File: config.mk
export PLATFORM = ihp-sg13g2
export DESIGN_NAME = test42_slave
export DESIGN_NICKNAME = d
export VERILOG_FILES = /design/src/rtl/test42_slave.sv
export SDC_FILE = /design/constraint.sdc
export NUM_CORES = 1
export LEC_CHECK = 0
export BUFFER_PORTS_ARGS = -buffer_cell sg13g2_buf_1
export CAP_MARGIN = 40
export CORE_MARGIN = 17
export CORE_UTILIZATION = 55
export CTS_CLUSTER_DIAMETER = 30
export DETAILED_ROUTE_END_ITERATION = 10
export PLACE_DENSITY = 0.85
export SYNTH_ARGS = -nofsm -noshare
export SYNTH_HDL_FRONTEND = slang
export SYNTH_SLANG_ARGS = --single-unit
File: constraint.sdc
create_clock -name clk -period 3.1 [get_ports clk]
set_input_delay 0.31 -clock clk [delete_from_list [all_inputs] [get_ports clk]]
set_output_delay 0.31 -clock clk [all_outputs]
set_load 0.1 [all_outputs]
File: src/rtl/test42_slave.sv
`default_nettype none
// ============================================================================
//  Module   : test42_slave
//  Brief    : DEPTH x 32 register file with independent read and write ports.
//             Each port uses a req/ack handshake. Ack is a one-cycle
//             registered pulse, and requests are ignored while ack is high.
//             The read port returns data registered, read-before-write.
//  Revision : 1.0 - initial release
// ============================================================================
module test42_slave #(
  parameter int DEPTH    = 16,
  parameter int ADDR_LSB = 2
) (
  input  logic        clk,
  input  logic        reset,
  input  logic [31:0] test42_pioRegfileRead_addr,
  input  logic        test42_pioRegfileRead_req,
  output logic        test42_pioRegfileRead_ack,
  output logic [31:0] test42_pioRegfileRead_return,
  input  logic [31:0] test42_pioRegfileWrite_addr,
  input  logic [31:0] test42_pioRegfileWrite_data,
  input  logic        test42_pioRegfileWrite_req,
  output logic        test42_pioRegfileWrite_ack
);

  localparam int IDX_W = (DEPTH > 1) ? $clog2(DEPTH) : 1;

  logic [31:0]      mem_q [DEPTH];
  logic             rd_ack_q;
  logic             wr_ack_q;
  logic [31:0]      rd_data_q;

  logic [IDX_W-1:0] rd_idx;
  logic [IDX_W-1:0] wr_idx;
  logic             rd_accept;
  logic             wr_accept;
  logic [31:0]      rd_data_d;

  // Only the index field of each address is decoded. Bits below it select
  // bytes within a word, and bits above it alias onto the same registers.
  assign rd_idx = test42_pioRegfileRead_addr[ADDR_LSB +: IDX_W];
  assign wr_idx = test42_pioRegfileWrite_addr[ADDR_LSB +: IDX_W];

  logic unused_addr_bits;
  assign unused_addr_bits = ^{test42_pioRegfileRead_addr[31:ADDR_LSB+IDX_W],
                              test42_pioRegfileRead_addr[ADDR_LSB-1:0],
                              test42_pioRegfileWrite_addr[31:ADDR_LSB+IDX_W],
                              test42_pioRegfileWrite_addr[ADDR_LSB-1:0]};

  // While ack is high, req is still the previous transaction's req, so it is
  // not treated as a new request.
  assign rd_accept = test42_pioRegfileRead_req  & ~rd_ack_q;
  assign wr_accept = test42_pioRegfileWrite_req & ~wr_ack_q;

  // Read data comes from the current (pre-write) contents. Because of this, a
  // read and a write to the same index in the same cycle see the old value.
  assign rd_data_d = rd_accept ? mem_q[rd_idx] : rd_data_q;

  // Storage array: commit accepted writes.
  always_ff @(posedge clk or negedge reset) begin
    if (!reset) begin
      for (int i = 0; i < DEPTH; i++) begin
        mem_q[i] <= '0;
      end
    end else begin
      for (int i = 0; i < DEPTH; i++) begin
        if (wr_accept && (wr_idx == IDX_W'(i))) begin
          mem_q[i] <= test42_pioRegfileWrite_data;
        end
      end
    end
  end

  // Handshake acks and registered read data.
  always_ff @(posedge clk or negedge reset) begin
    if (!reset) begin
      rd_ack_q  <= 1'b0;
      wr_ack_q  <= 1'b0;
      rd_data_q <= '0;
    end else begin
      rd_ack_q  <= rd_accept;
      wr_ack_q  <= wr_accept;
      rd_data_q <= rd_data_d;
    end
  end

  assign test42_pioRegfileRead_ack    = rd_ack_q;
  assign test42_pioRegfileRead_return = rd_data_q;
  assign test42_pioRegfileWrite_ack   = wr_ack_q;

endmodule
`default_nettype wire

# Word-level counts from Yosys, hierarchy flattened
# Cells that the tools add are included.
totals:
  register_bits: 546
  inputBits: 100
  output_inout_bits: 34
  wordCells: 60
classes:
  order_cmp: 1
  n_eq_ne: 15
  n_mux: 3
  n_bitwise: 5
  n_reduce_logical: 17
op_table:
  columns: ["operator", "count"]
  rows:
  - ["binary-select mux 32 bit (select 4 bit)", 1]
  - ["2-to-1 mux 32 bit", 2]
  - ["== test 4 bit, second input constant", 8]
  - ["== test 4 x 3 -> 1 bit, second input constant", 4]
  - ["logical AND 1 bit", 16]
  - ["== test 4 x 2 -> 1 bit, second input constant", 2]
  - [">= comparator 5 bit, second input constant", 1]
  - ["NOT 4 -> 5 bit", 1]
  - ["== test 4 x 1 -> 1 bit, second input constant", 1]
  - ["logical NOT 4 bit", 1]
  - ["bitwise AND 1 bit", 2]
  - ["NOT 1 bit", 2]

# Logic depth before layout (Yosys ltp)
# Gate-level depths: netlist of run 1.
logic_depth:
  ltp_word: 4
  depth_mapped: 9
  mapped_depth_nobuf: 5

# Worst setup path before layout of run 1
# OpenSTA, ideal clock, no wires.
synth_path:
  path_type: "flip-flop to flip-flop"
  start: "reg wr_ack_q (netlist: test42_pioRegfileWrite_ack)"
  end: "reg mem_q[417] (netlist name)"
  setup_ns: 0.122
  arrival_ns: 1.287
  t_required_ns: 2.978
  path_slack_ns: 1.690
  path_stages_with_launch: 10
  path_buffers: 4
  synth_period_minus_slack_ns: 1.410
  path_cell_list: "dfrbpq_1 -> nand2b_2 -> buf_8 -> inv_8 -> nand3b_1 -> buf_4 -> nor3_2 -> buf_8 -> buf_16 -> mux2_1"
synth_via:
  elab_chain_len: 3
synth_lines:
  columns: ["element", "line_no", "rtl"]
  rows:
  - ["start: declaration", "30", "logic wr_ack_q;"]
  - ["start signal: assignment", "82", "wr_ack_q <= wr_accept;"]
  - ["NOT 1 bit", "53", "assign wr_accept = test42_pioRegfileWrite_req & ~wr_ack_q;"]
  - ["bitwise AND 1 bit", "53", null]
  - ["net wr_accept", "36", "logic wr_accept;"]
  - ["logical AND 1 bit", "67", "if (wr_accept && (wr_idx == IDX_W'(i))) begin"]
  - ["end signal: indexed assignment", "68", "mem_q[i] <= test42_pioRegfileWrite_data;"]
  - ["end: declaration", "28", "logic [31:0] mem_q [DEPTH];"]
# The timed path passes the listed nets, and every way through them passes these cells.
# A chain may end at the register's enable or synchronous reset.

# Worst setup path in the final report of run 1
layout_path:
  start: "reg wr_ack_q (netlist: test42_pioRegfileWrite_ack)"
  end: "reg mem_q[443] (netlist name)"
# Same word-level chain as after synthesis.

==> results by group, run 1 <==
Die
  – Initial Util: 0.562
  – Die area: 107000 um2
  – I/O pin cnt: between 100 and 150
  – Core ar.: around 84000 um2
  – Die Y: between 300 and 400 um
  – Num rows: 76
  – Tap Count: 0
  – Die width: between 300 and 400 um

Clock tree
  – Worst skew pair latency: between 0.3 and 0.4 ns
  – Clk pin slew, worst setup/hold paths: roughly 0.020 ns
  – H-tree Lvls: 5
  – CTS resizes: 0
  – Total clock sinks: 546
  – Cts bufs inserted: 176
  – Max clock buf depth: 4
  – CTS tree: done
  – Root buf cell: buf_16
  – # hold bufs at CTS: 0
  – Setup bufs post-CTS: 0

Critical path
  – Critical Path Sink: mem_q[443]$_DFFE_PN0P_
  – Critical Path Stages: 7
  – WS Path Type: flip-flop to flip-flop
  – Critical path endpoint category: flip-flop
  – Worst reg2reg path endpoint: mem_q[443]$_DFFE_PN0P_
  – Worst setup path startpoint: test42_pioRegfileWrite_ack$_DFF_PN0_
  – Crit-path leading delay family: simple AND/OR/NAND/NOR gates
  – Crit start category: flip-flop
  – CP bufs+invs: 3
  – R2r setup slk: roughly 1.1 ns
  – FF-to-FF path depth: 7
  – WP data arrival: 2.21 ns
  – R2r startpoint: test42_pioRegfileWrite_ack$_DFF_PN0_
  – Max FO, Critical Path: 8
  – Worst EP required: between 3 and 4 ns
  – Crit path cell chain: nand2b_2 > inv_8 > nand3b_1 > nor3_2 > buf_1 > buf_2 > mux2_1
  – CP max stage delay: 0.47 ns
  – Slowest-stage cell, CP: nor3_2

Synthesis
  – Synth warn: 1
  – Post-synthesis sequential area ratio: 0.567
  – Synth cell types: 25
  – Synthesized Nets: 2226
  – Mapped Area: roughly 47000 um2
  – Post-Syn Area per Cell: between 20 and 25 um2
  – Post-Synthesis Cells: ~2100
  – Seq cells post-synth: 546

Global route
  – Vias in the first global route: ~20000
  – First-pass GRT wire length: approximately 160 mm
  – All-Layer GR Usage: 0.127
  – Grt total ovfl: 0
  – Largest net degree at the start of global routing: 17
  – Initial antenna violation count: 0

Flow run
  – # Max-Cap Violations: 0

STA
  – Hold WS: around 0.13 ns
  – Rel. slew slack: 0.660
  – Crit share post-route: 0.630
  – Worst clock skew: between 0.007 and 0.008 ns
  – Max-fanout violation count: 1
  – Final setup fails: 0
  – Slew @ Worst Pin: around 0.85 ns
  – Final WS setup: 1.15 ns
  – RSZ-0062 raised after global routing: no
  – Min cycle time layout: around 2 ns
  – Max Slew Vio Count: 0
  – Peak Freq: between 0.5 and 0.6 GHz
  – Setup_tns: 0 ns
  – Final Hold Fails: 0

Placement
  – GPL Wtd Cong: between 0.4 and 0.5
  – PortBufs: 77
  – Pre-CTS WS: 1.04 ns
  – HPWL after DPL: roughly 64 mm

Routing
  – Vias: 19338
  – Metal4 wire length: roughly 7.6 mm
  – Avg WL per Cell: 40.5 um
  – Routed Antenna Nets: 0
  – WL Metal3: ~43 mm
  – Initial DRC Count: ~1600
  – DR vias/cell: ~7.4
  – Post-route DRC violation count: 0
  – DRT Wirelength: about 110 mm
  – Pre-Repair DR Iteration Count: 6
  – Metal2 wire length: 54.8 mm

Cells and area
  – # fillers: 3195
  – Area Overhead vs Synth: 18.9%
  – # diodes: 0
  – Fraction of final layout cells sized beyond drive strength 1: 0.107
  – Layout Nets: between 2000 and 3000
  – Final core utilization: 0.668

Status
  – Failing checks: fanout limit
  – Status: complete, but fails checks

Power and ir drop
  – VDD IR max: roughly 13000 uV
  – Pwr Density: about 480 nW/um2
  – Total Power: 0.0268 W
  – Leak: around 2300 nW

Min path
  – Worst hold path type: input port to flip-flop
-- per-layer routing --
| layer | GRT usage | part of all wire | vias up |
|---|---|---|---|
| Metal5 | 0 | 0.00057 | - |
| Metal2 | 0.332 | 0.52 | 9596 |
| Metal4 | 0.0116 | 0.072 | 6 |
| Metal3 | 0.183 | 0.41 | 946 |
| Metal1 | - | - | 8790 |
-- synthesized netlist by cell type (all sizes together) --
master	instances	area [um2]
dfrbpq	546	26700
mux2	512	9290
nand2b	261	2390
buf	234	3390
o21ai	192	1740
nand3	129	1170
nand2	97	708
a22oi	96	1040
nand4	32	348
nor2	12	123
and2	3	27.2
nor3	3	41.7
nor4	3	65.3
inv	2	25.4
nand3b	2	25.4
nor2b	2	18.1
-- flip-flops by register name (all words and copies together), names as in the netlist --
register and cells:
mem_q 512, test42_pioRegfileWrite_ack 1, test42_pioRegfileRead_return 32, test42_pioRegfileRead_ack 1
-- per-stage QoR --
step | area (um2) | instances
floorplan | 47200 | 2126
global placement | 47100 | 2337
finish | 56100 | 2598
global route | 56100 | 2598
CTS | 56100 | 2598
detailed placement | 47100 | 2337
-- layout by cell type, fill, tap and decap left out --
cell type	n
buf_16	180
buf_8	17
and2_1	3
nor3_1	1
dfrbpq_1	546
nor2b_1	2
nor2_2	10
nand2_1	96
nand4_1	32
nand2_2	1
nand2b_2	4
buf_1	422
nor4_2	3
mux2_1	512
nand3b_1	2
nor3_2	2
o21ai_1	192
buf_2	18
nand2b_1	257
nand3_1	129
inv_8	1
nor2_1	2
buf_4	5
inv_4	13
a22oi_1	96
inv_2	25
inv_1	27
-- layout make-up --
| type | count | area [um2] | share of cell area |
|---|---|---|---|
| clock buffers | 197 | 8570 | 0.153 |
| repair buffers | 445 | 3300 | 0.0588 |
| multi-input cells | 1344 | 17000 | 0.303 |
| flip-flops and latches | 546 | 26700 | 0.477 |
| inverters | 2 | 25.4 | 0.000453 |
| clock inverters | 64 | 463 | 0.00825 |
-- worst min-delay path by stage --
stage                                                       startpoint                                            to  slack [ns]  depth (start not counted)
after floorplan                                 mem_q[385]$_DFFE_PN0P_                        mem_q[385]$_DFFE_PN0P_        0.30                          1
after global placement    test42_pioRegfileRead_return[26]$_DFFE_PN0P_  test42_pioRegfileRead_return[26]$_DFFE_PN0P_        0.29                          2
after detailed placement   test42_pioRegfileRead_return[9]$_DFFE_PN0P_   test42_pioRegfileRead_return[9]$_DFFE_PN0P_        0.29                          2
after CTS                               test42_pioRegfileWrite_data[2]                        mem_q[450]$_DFFE_PN0P_        0.10                          2
after global routing                    test42_pioRegfileWrite_data[2]                        mem_q[450]$_DFFE_PN0P_        0.12                          2
final                                   test42_pioRegfileWrite_data[2]                        mem_q[450]$_DFFE_PN0P_        0.13                          2
-- kinds of logic after synthesis --
family | count (synthesis) | synth area share
buf+inv | 236 | 0.0725
flops | 546 | 0.567
simple gates | 544 | 0.104
compound gates | 288 | 0.0590
mux | 512 | 0.197
-- where the power goes --
group          internal (W)  switching [W]  total [W]
clock               0.00893        0.00328     0.0122
sequential           0.0116       0.000634     0.0123
combinational       0.00115        0.00119    0.00234
total                0.0217        0.00511     0.0268
No activity file was read; power rests on OpenSTA's default activity.
==> inputs of run 2 (changes only) <==
ABC_AREA = 1   (was default)
PLACE_DENSITY = 0.84   (was 0.85)
clock period = 1.85 ns   (was 3.1 ns; I/O delays follow)
==> run 2 against run 1 <==
Against the previous run:
- the flow still finishes with violations (fanout limit)
- final area up 7.8%
- sequential cell count unchanged
- cell count up 46%
- clock skew up 0.0021 ns
- critical path type is now input port to flip-flop
- critical endpoint is now mem_q[63]$_DFFE_PN0P_
- largest cell class unchanged
==> results by group, run 2 <==
Critical path
  – Slowest-stage cell, CP: nand3_1
  – Critical path endpoint category: flip-flop
  – WS Path Type: input port to flip-flop
  – Worst setup path startpoint: test42_pioRegfileWrite_req
  – Worst EP required: around 2.1 ns
  – Max FO, Critical Path: 8
  – FF-to-FF path depth: 5
  – WP data arrival: roughly 1.9 ns
  – Worst reg2reg path endpoint: mem_q[63]$_DFFE_PN0P_
  – R2r startpoint: test42_pioRegfileWrite_ack$_DFF_PN0_
  – R2r setup slk: between 0.2 and 0.25 ns
  – Crit path cell chain: dlygate4sd3_1 > buf_1 > inv_8 > nor3_2 > nand3_1 > buf_4 > buf_2 > o21ai_1
  – CP max stage delay: between 0.4 and 0.5 ns
  – Crit start category: input port

Clock tree
  – Max clock buf depth: 4
  – Cts bufs inserted: 180
  – Worst skew pair latency: between 0.3 and 0.4 ns
  – Setup bufs post-CTS: 0
  – Root buf cell: buf_16
  – Clk pin slew, worst setup/hold paths: about 0.020 ns
  – H-tree Lvls: 5
  – # hold bufs at CTS: 7
  – CTS resizes: 0
  – CTS tree: done
  – Total clock sinks: around 550

Global route
  – First-pass GRT wire length: roughly 180 mm
  – GRT Metal4 Usage: 0.0111
  – GRT Metal2 Usage: 0.327
  – Vias in the first global route: approximately 24000
  – Initial antenna violation count: 0
  – GR Layer Usage Metal3: 0.190
  – All-Layer GR Usage: 0.128
  – Largest net degree at the start of global routing: 17
  – Grt total ovfl: 0
  – Grt peak-use layer: Metal2

STA
  – Crit share post-route: 0.903
  – Rel. slew slack: 0.820
  – Worst clock skew: around 0.0099 ns
  – RSZ-0062 raised after global routing: no
  – Slew @ Worst Pin: 0.452 ns
  – Final setup fails: 0
  – Min cycle time layout: ~1.7 ns
  – Max-fanout violation count: 1
  – Setup_tns: 0 ns
  – Max Slew Vio Count: 0
  – Peak Freq: ~0.6 GHz
  – Final Hold Fails: 0

Cells and area
  – Fraction of final layout cells sized beyond drive strength 1: 0.143
  – Top register by number of flip-flops: mem_q
  – Highest-count cells in the layout ignoring fill and taps: nand2_1, dfrbpq_1, o21ai_1, buf_1, nand3_1
  – Commonest non-fill, non-tap cell in the layout: nand2_1
  – Max FFs per register: slightly above 500
  – # diodes: 0
  – Final core utilization: 0.656
  – Area Overhead vs Synth: 17.9%
  – # fillers: 4013
  – Layout Nets: about 3800

Routing
  – DR vias/cell: roughly 6.6
  – Avg WL per Cell: between 30 and 40 um
  – Metal4 wire length: 10.4 mm
  – Pre-Repair DR Iteration Count: 5
  – WL Metal3: 48.0 mm
  – Metal2 wire length: 56.9 mm
  – Routed Antenna Nets: 0
  – DRT Wirelength: about 120 mm
  – Vias: 24942
  – Post-route DRC violation count: 0
  – Initial DRC Count: approximately 2000

Synthesis
  – Post-synthesis sequential area ratio: 0.522
  – Synth warn: 1
  – Post-Syn Area per Cell: around 16 um2
  – Post-Synthesis Cells: approximately 3100
  – Seq cells post-synth: about 550
  – Most frequent cell after synthesis: nand2_1
  – Ys flop type: dfrbpq_1
  – Synth cell types: 23
  – Mapped Area: 51300 um2
  – Synth area leaders: dfrbpq_1, nand2_1, o21ai_1, nand3_1, buf_16
  – Top-area cell type share of the netlist area: 0.522
  – Synthesized Nets: roughly 3200
  – Yosys top cell by area: dfrbpq_1
  – Synth cell count leaders: nand2_1, dfrbpq_1, o21ai_1

Die
  – Die Y: 339 um
  – Tap Count: 0
  – Die width: between 300 and 400 um
  – Initial Util: 0.556
  – Core ar.: between 90000 and 100000 um2
  – Die area: 115000 um2
  – Num rows: 80
  – I/O pin cnt: 134

Min path
  – Worst Hold Depth: 3
  – Worst hold path type: input port to flip-flop
  – Hold EP: mem_q[100]$_DFFE_PN0P_
  – Hold path start: test42_pioRegfileWrite_data[4]

Power and ir drop
  – Sw frac: 0.199
  – Int Power: approximately 0.036 W
  – Leak: 2550 nW
  – Pwr Density: 742 nW/um2
  – Power share of the sequential group: 0.452
  – Part of the power in the clock network: 0.460
  – VDD IR max: approximately 75000 uV
  – Sw Pwr: 0.00894 W
  – Logic pwr share: 0.089

Placement
  – GPL Wtd Cong: roughly 0.51
  – HPWL after DPL: around 77 mm
  – PortBufs: between 70 and 80

Status
  – Status: complete, but fails checks
  – Failing checks: fanout limit

Flow run
  – # Max-Cap Violations: 0
==> run 2: cell count changes in the layout (fill, tap and decap cells not counted), moves of 95 or more <==
| cell | previous run | this run |
|---|---|---|
| nand2_1 | 96 | 1103 |
| nand2b_1 | 257 | 56 |
| mux2_1 | 512 | 0 |
| nand3_1 | 129 | 308 |
| nand2_2 | 1 | 174 |
| inv_1 | 27 | 122 |
| a22oi_1 | 96 | 0 |
| o21ai_1 | 192 | 512 |
==> run 2: worst max-delay path by stage <==
stage | endpoint | slack, ns | cells past startpoint
final | mem_q[63]$_DFFE_PN0P_ | 0.18 | 8
after global routing | test42_pioRegfileRead_return[5]$_DFFE_PN0P_ | 0.13 | 13
after CTS | test42_pioRegfileRead_return[5]$_DFFE_PN0P_ | 0.28 | 13
after floorplan | mem_q[192]$_DFFE_PN0P_ | 0.54 | 6
after detailed placement | test42_pioRegfileRead_return[5]$_DFFE_PN0P_ | -0.03 | 13
after global placement | test42_pioRegfileRead_return[5]$_DFFE_PN0P_ | 0.12 | 12
==> run 2: power groups by stage <==
| stage | Sequential, W | Combinational [W] | Clock [W] |
|---|---|---|---|
| after floorplan | 0.0204 | 0.00253 | 0 |
| after global placement | 0.0202 | 0.00357 | 0 |
| after detailed placement | 0.0203 | 0.00375 | 0 |
| after CTS | 0.0202 | 0.00393 | 0.0206 |
| after global routing | 0.0204 | 0.00439 | 0.0212 |
| final | 0.0203 | 0.00398 | 0.0206 |
==> run 2: per-stage QoR <==
stage | total power, W | hold slack, ns | setup WS (ns) | cell area (um2) | cells
after global routing | 0.0460 | 0.00534 | 0.131 | 60500 | 3796
after CTS | 0.0448 | 0.00667 | 0.276 | 60500 | 3796
after detailed placement | 0.0240 | 0.279 | -0.0341 | 51200 | 3515
final | 0.0449 | 0.0473 | 0.180 | 60500 | 3796
after floorplan | 0.0229 | 0.262 | 0.538 | 51300 | 3147
after global placement | 0.0238 | 0.274 | 0.119 | 51200 | 3514
==> run 2: worst max-delay path: cells and delay by family <==
kind                   cells  cell delay (ns)
buffers and inverters      5             0.94
AND/OR/NAND/NOR            2             0.66
AO/OA/AOI/OAI              1             0.12
==> run 2: cell families after synthesis <==
family,Yosys count,synth area share
AND/OR/NAND/NOR,1713,0.271
flip-flops,546,0.522
AO/OA/AOI/OAI,536,0.0948
buffers and inverters,352,0.113
==> run 2: final cells by class <==
type | instances | area, um2 | share of cell area
Timing Repair Buffer | 638 | 5280 | 0.0873
Sequential cell | 546 | 26700 | 0.442
Inverter | 89 | 519 | 0.00858
Clock buffer | 197 | 8670 | 0.143
Multi-Input combinational cell | 2249 | 18700 | 0.310
Clock inverter | 77 | 523 | 0.00864
==> run 2: routing by layer <==
layer,vias up,part of all wire
Metal1,11851,-
Metal2,11589,0.49
Metal3,1473,0.42
Metal4,29,0.090
Metal5,-,0.0021
==> inputs of run 3 (changes only) <==
CORE_MARGIN = default   (was 17)
==> run 3 against run 2 <==
Against the previous run:
- the run still ends with fanout limit unresolved
- fmax fell by 0.80%
- largest power group unchanged
- die area rose by 0.59%
- setup slack got worse by 0.013 ns
- critical endpoint is now mem_q[434]$_DFFE_PN0P_
- cell count rose by 0.87%
- clock power rose by 8%
- largest cell class unchanged
==> results by group, run 3 (synthesis gave the netlist of run 2 again) <==
STA
  – Min cycle time layout: around 1.7 ns
  – Worst clock skew: 0.0153 ns
  – Setup_tns: 0 ns
  – RSZ-0062 raised after global routing: no
  – Final setup fails: 0
  – Peak Freq: just under 0.6 GHz
  – Final Hold Fails: 0
  – Max Slew Vio Count: 0
  – Rel. slew slack: 0.815
  – Max-fanout violation count: 1
  – Crit share post-route: 0.910
  – Slew @ Worst Pin: around 0.46 ns

Global route
  – Initial antenna violation count: 0
  – Largest net degree at the start of global routing: 17
  – Vias in the first global route: ~24000
  – First-pass GRT wire length: approximately 180 mm
  – All-Layer GR Usage: 0.134
  – GRT Metal4 Usage: 0.0172
  – Grt total ovfl: 0
  – GR Layer Usage Metal3: 0.194
  – GRT Metal2 Usage: 0.342
  – Grt peak-use layer: Metal2

Routing
  – Routed Antenna Nets: 0
  – Avg WL per Cell: between 30 and 40 um
  – DRT Wirelength: 122 mm
  – Vias: ~26000
  – Initial DRC Count: around 2300
  – Pre-Repair DR Iteration Count: 5
  – Post-route DRC violation count: 0
  – DR vias/cell: 6.74

Min path
  – Worst hold path type: input port to flip-flop

Status
  – Status: complete, but fails checks
  – Failing checks: fanout limit

Die
  – Num rows: 80
  – Die area: about 120000 um2
  – Die Y: 340 um
  – I/O pin cnt: 134
  – Core ar.: 92200 um2
  – Die width: roughly 340 um
  – Initial Util: 0.556
  – Tap Count: 0

Critical path
  – WP data arrival: 1.93 ns
  – Crit start category: input port
  – Critical path endpoint category: flip-flop
  – Max FO, Critical Path: 8
  – Worst EP required: between 2 and 2.5 ns
  – WS Path Type: input port to flip-flop

Clock tree
  – Max clock buf depth: 4
  – # hold bufs at CTS: 7
  – Setup bufs post-CTS: 0
  – CTS tree: done
  – Cts bufs inserted: 185
  – Total clock sinks: roughly 550
  – CTS resizes: 0
  – H-tree Lvls: 5
  – Worst skew pair latency: approximately 0.40 ns
  – Root buf cell: buf_16
  – Clk pin slew, worst setup/hold paths: 0.02 ns

Power and ir drop
  – Leak: between 2000 and 3000 nW
  – Power share of the sequential group: 0.436
  – Total Power: 0.0466 W
  – Int Power: around 0.037 W
  – Sw frac: 0.202
  – Pwr Density: about 760 nW/um2
  – Part of the power in the clock network: 0.476
  – VDD IR max: 28100 uV
  – Sw Pwr: approximately 0.0094 W
  – Logic pwr share: 0.088

Cells and area
  – Commonest non-fill, non-tap cell in the layout: nand2_1
  – Final core utilization: 0.665
  – Max FFs per register: ~500
  – Top register by number of flip-flops: mem_q
  – Highest-count cells in the layout ignoring fill and taps: nand2_1, dfrbpq_1, buf_1, o21ai_1, nand3_1
  – # fillers: approximately 3900
  – Fraction of final layout cells sized beyond drive strength 1: 0.143
  – # diodes: 0
  – Area Overhead vs Synth: 19.5%
  – Layout Nets: about 3800

Placement
  – GPL Wtd Cong: between 0.4 and 0.5
  – HPWL after DPL: around 78 mm
  – PortBufs: 77

Flow run
  – # Max-Cap Violations: 0
-- run 3: cell types whose count changed in the layout (fill, tap and decap cells not counted), moves of 4 or more --
cell / before / now
buf_2: 80 / 73
inv_1: 122 / 117
buf_8: 26 / 43
buf_1: 508 / 541
inv_2: 32 / 26
buf_4: 29 / 15
buf_16: 185 / 195
inv_4: 10 / 14
-- run 3: power groups by stage --
| stage | sequential (W) | combinational [W] | clock (W) |
|---|---|---|---|
| after floorplan | 0.0204 | 0.00253 | 0 |
| after global placement | 0.0202 | 0.00360 | 0 |
| after detailed placement | 0.0203 | 0.00378 | 0 |
| after CTS | 0.0203 | 0.00402 | 0.0221 |
| after global routing | 0.0204 | 0.00448 | 0.0227 |
| final | 0.0203 | 0.00409 | 0.0222 |
-- run 3: per-layer routing --
metal,routed length [um],up-vias,part of all wire
Metal2,59600,12086,0.49
Metal5,484,-,0.0040
Metal3,49500,1738,0.40
Metal1,-,11924,-
Metal4,12700,45,0.10
-- run 3: area by class of cell --
class | count | area (um2) | area share
Inverter | 89 | 519 | 0.00847
Timing Repair Buffer | 657 | 5410 | 0.0882
Clock buffer | 218 | 9390 | 0.153
Clock inverter | 70 | 495 | 0.00808
Sequential cell | 546 | 26700 | 0.436
Multi-Input combinational cell | 2249 | 18700 | 0.306
-- run 3: stage by stage --
step	setup slack (ns)	instance area, um2	hold slack [ns]	std cells
global placement	0.265	51300	0.275	3532
detailed placement	0.0356	51300	0.279	3533
CTS	0.255	61300	0.00165	3828
global route	0.129	61300	0.0133	3829
floorplan	0.538	51300	0.262	3147
finish	0.166	61300	0.0365	3829
-- run 3: critical path, stage by stage --
cell and delay, ns:
dlygate4sd3_1 0.35, buf_1 0.13, inv_8 0.05, nor3_2 0.19, nand3_1 0.46, buf_4 0.23, buf_1 0.19, o21ai_1 0.15
-- run 3: final timing paths --
check | slack [ns] | startpoint | end | depth (start not counted)
max in group asynchronous | 0.94 | reset | mem_q[17]$_DFFE_PN0P_ | 5
worst min-delay path | 0.04 | test42_pioRegfileWrite_data[30] | mem_q[254]$_DFFE_PN0P_ | 3
worst max register to register | 0.19 | test42_pioRegfileWrite_ack$_DFF_PN0_ | mem_q[434]$_DFFE_PN0P_ | 5
worst min register to register | 0.29 | mem_q[272]$_DFFE_PN0P_ | mem_q[272]$_DFFE_PN0P_ | 2
min in group asynchronous | 0.24 | reset | mem_q[377]$_DFFE_PN0P_ | 1
worst max-delay path | 0.17 | test42_pioRegfileWrite_req | mem_q[434]$_DFFE_PN0P_ | 8
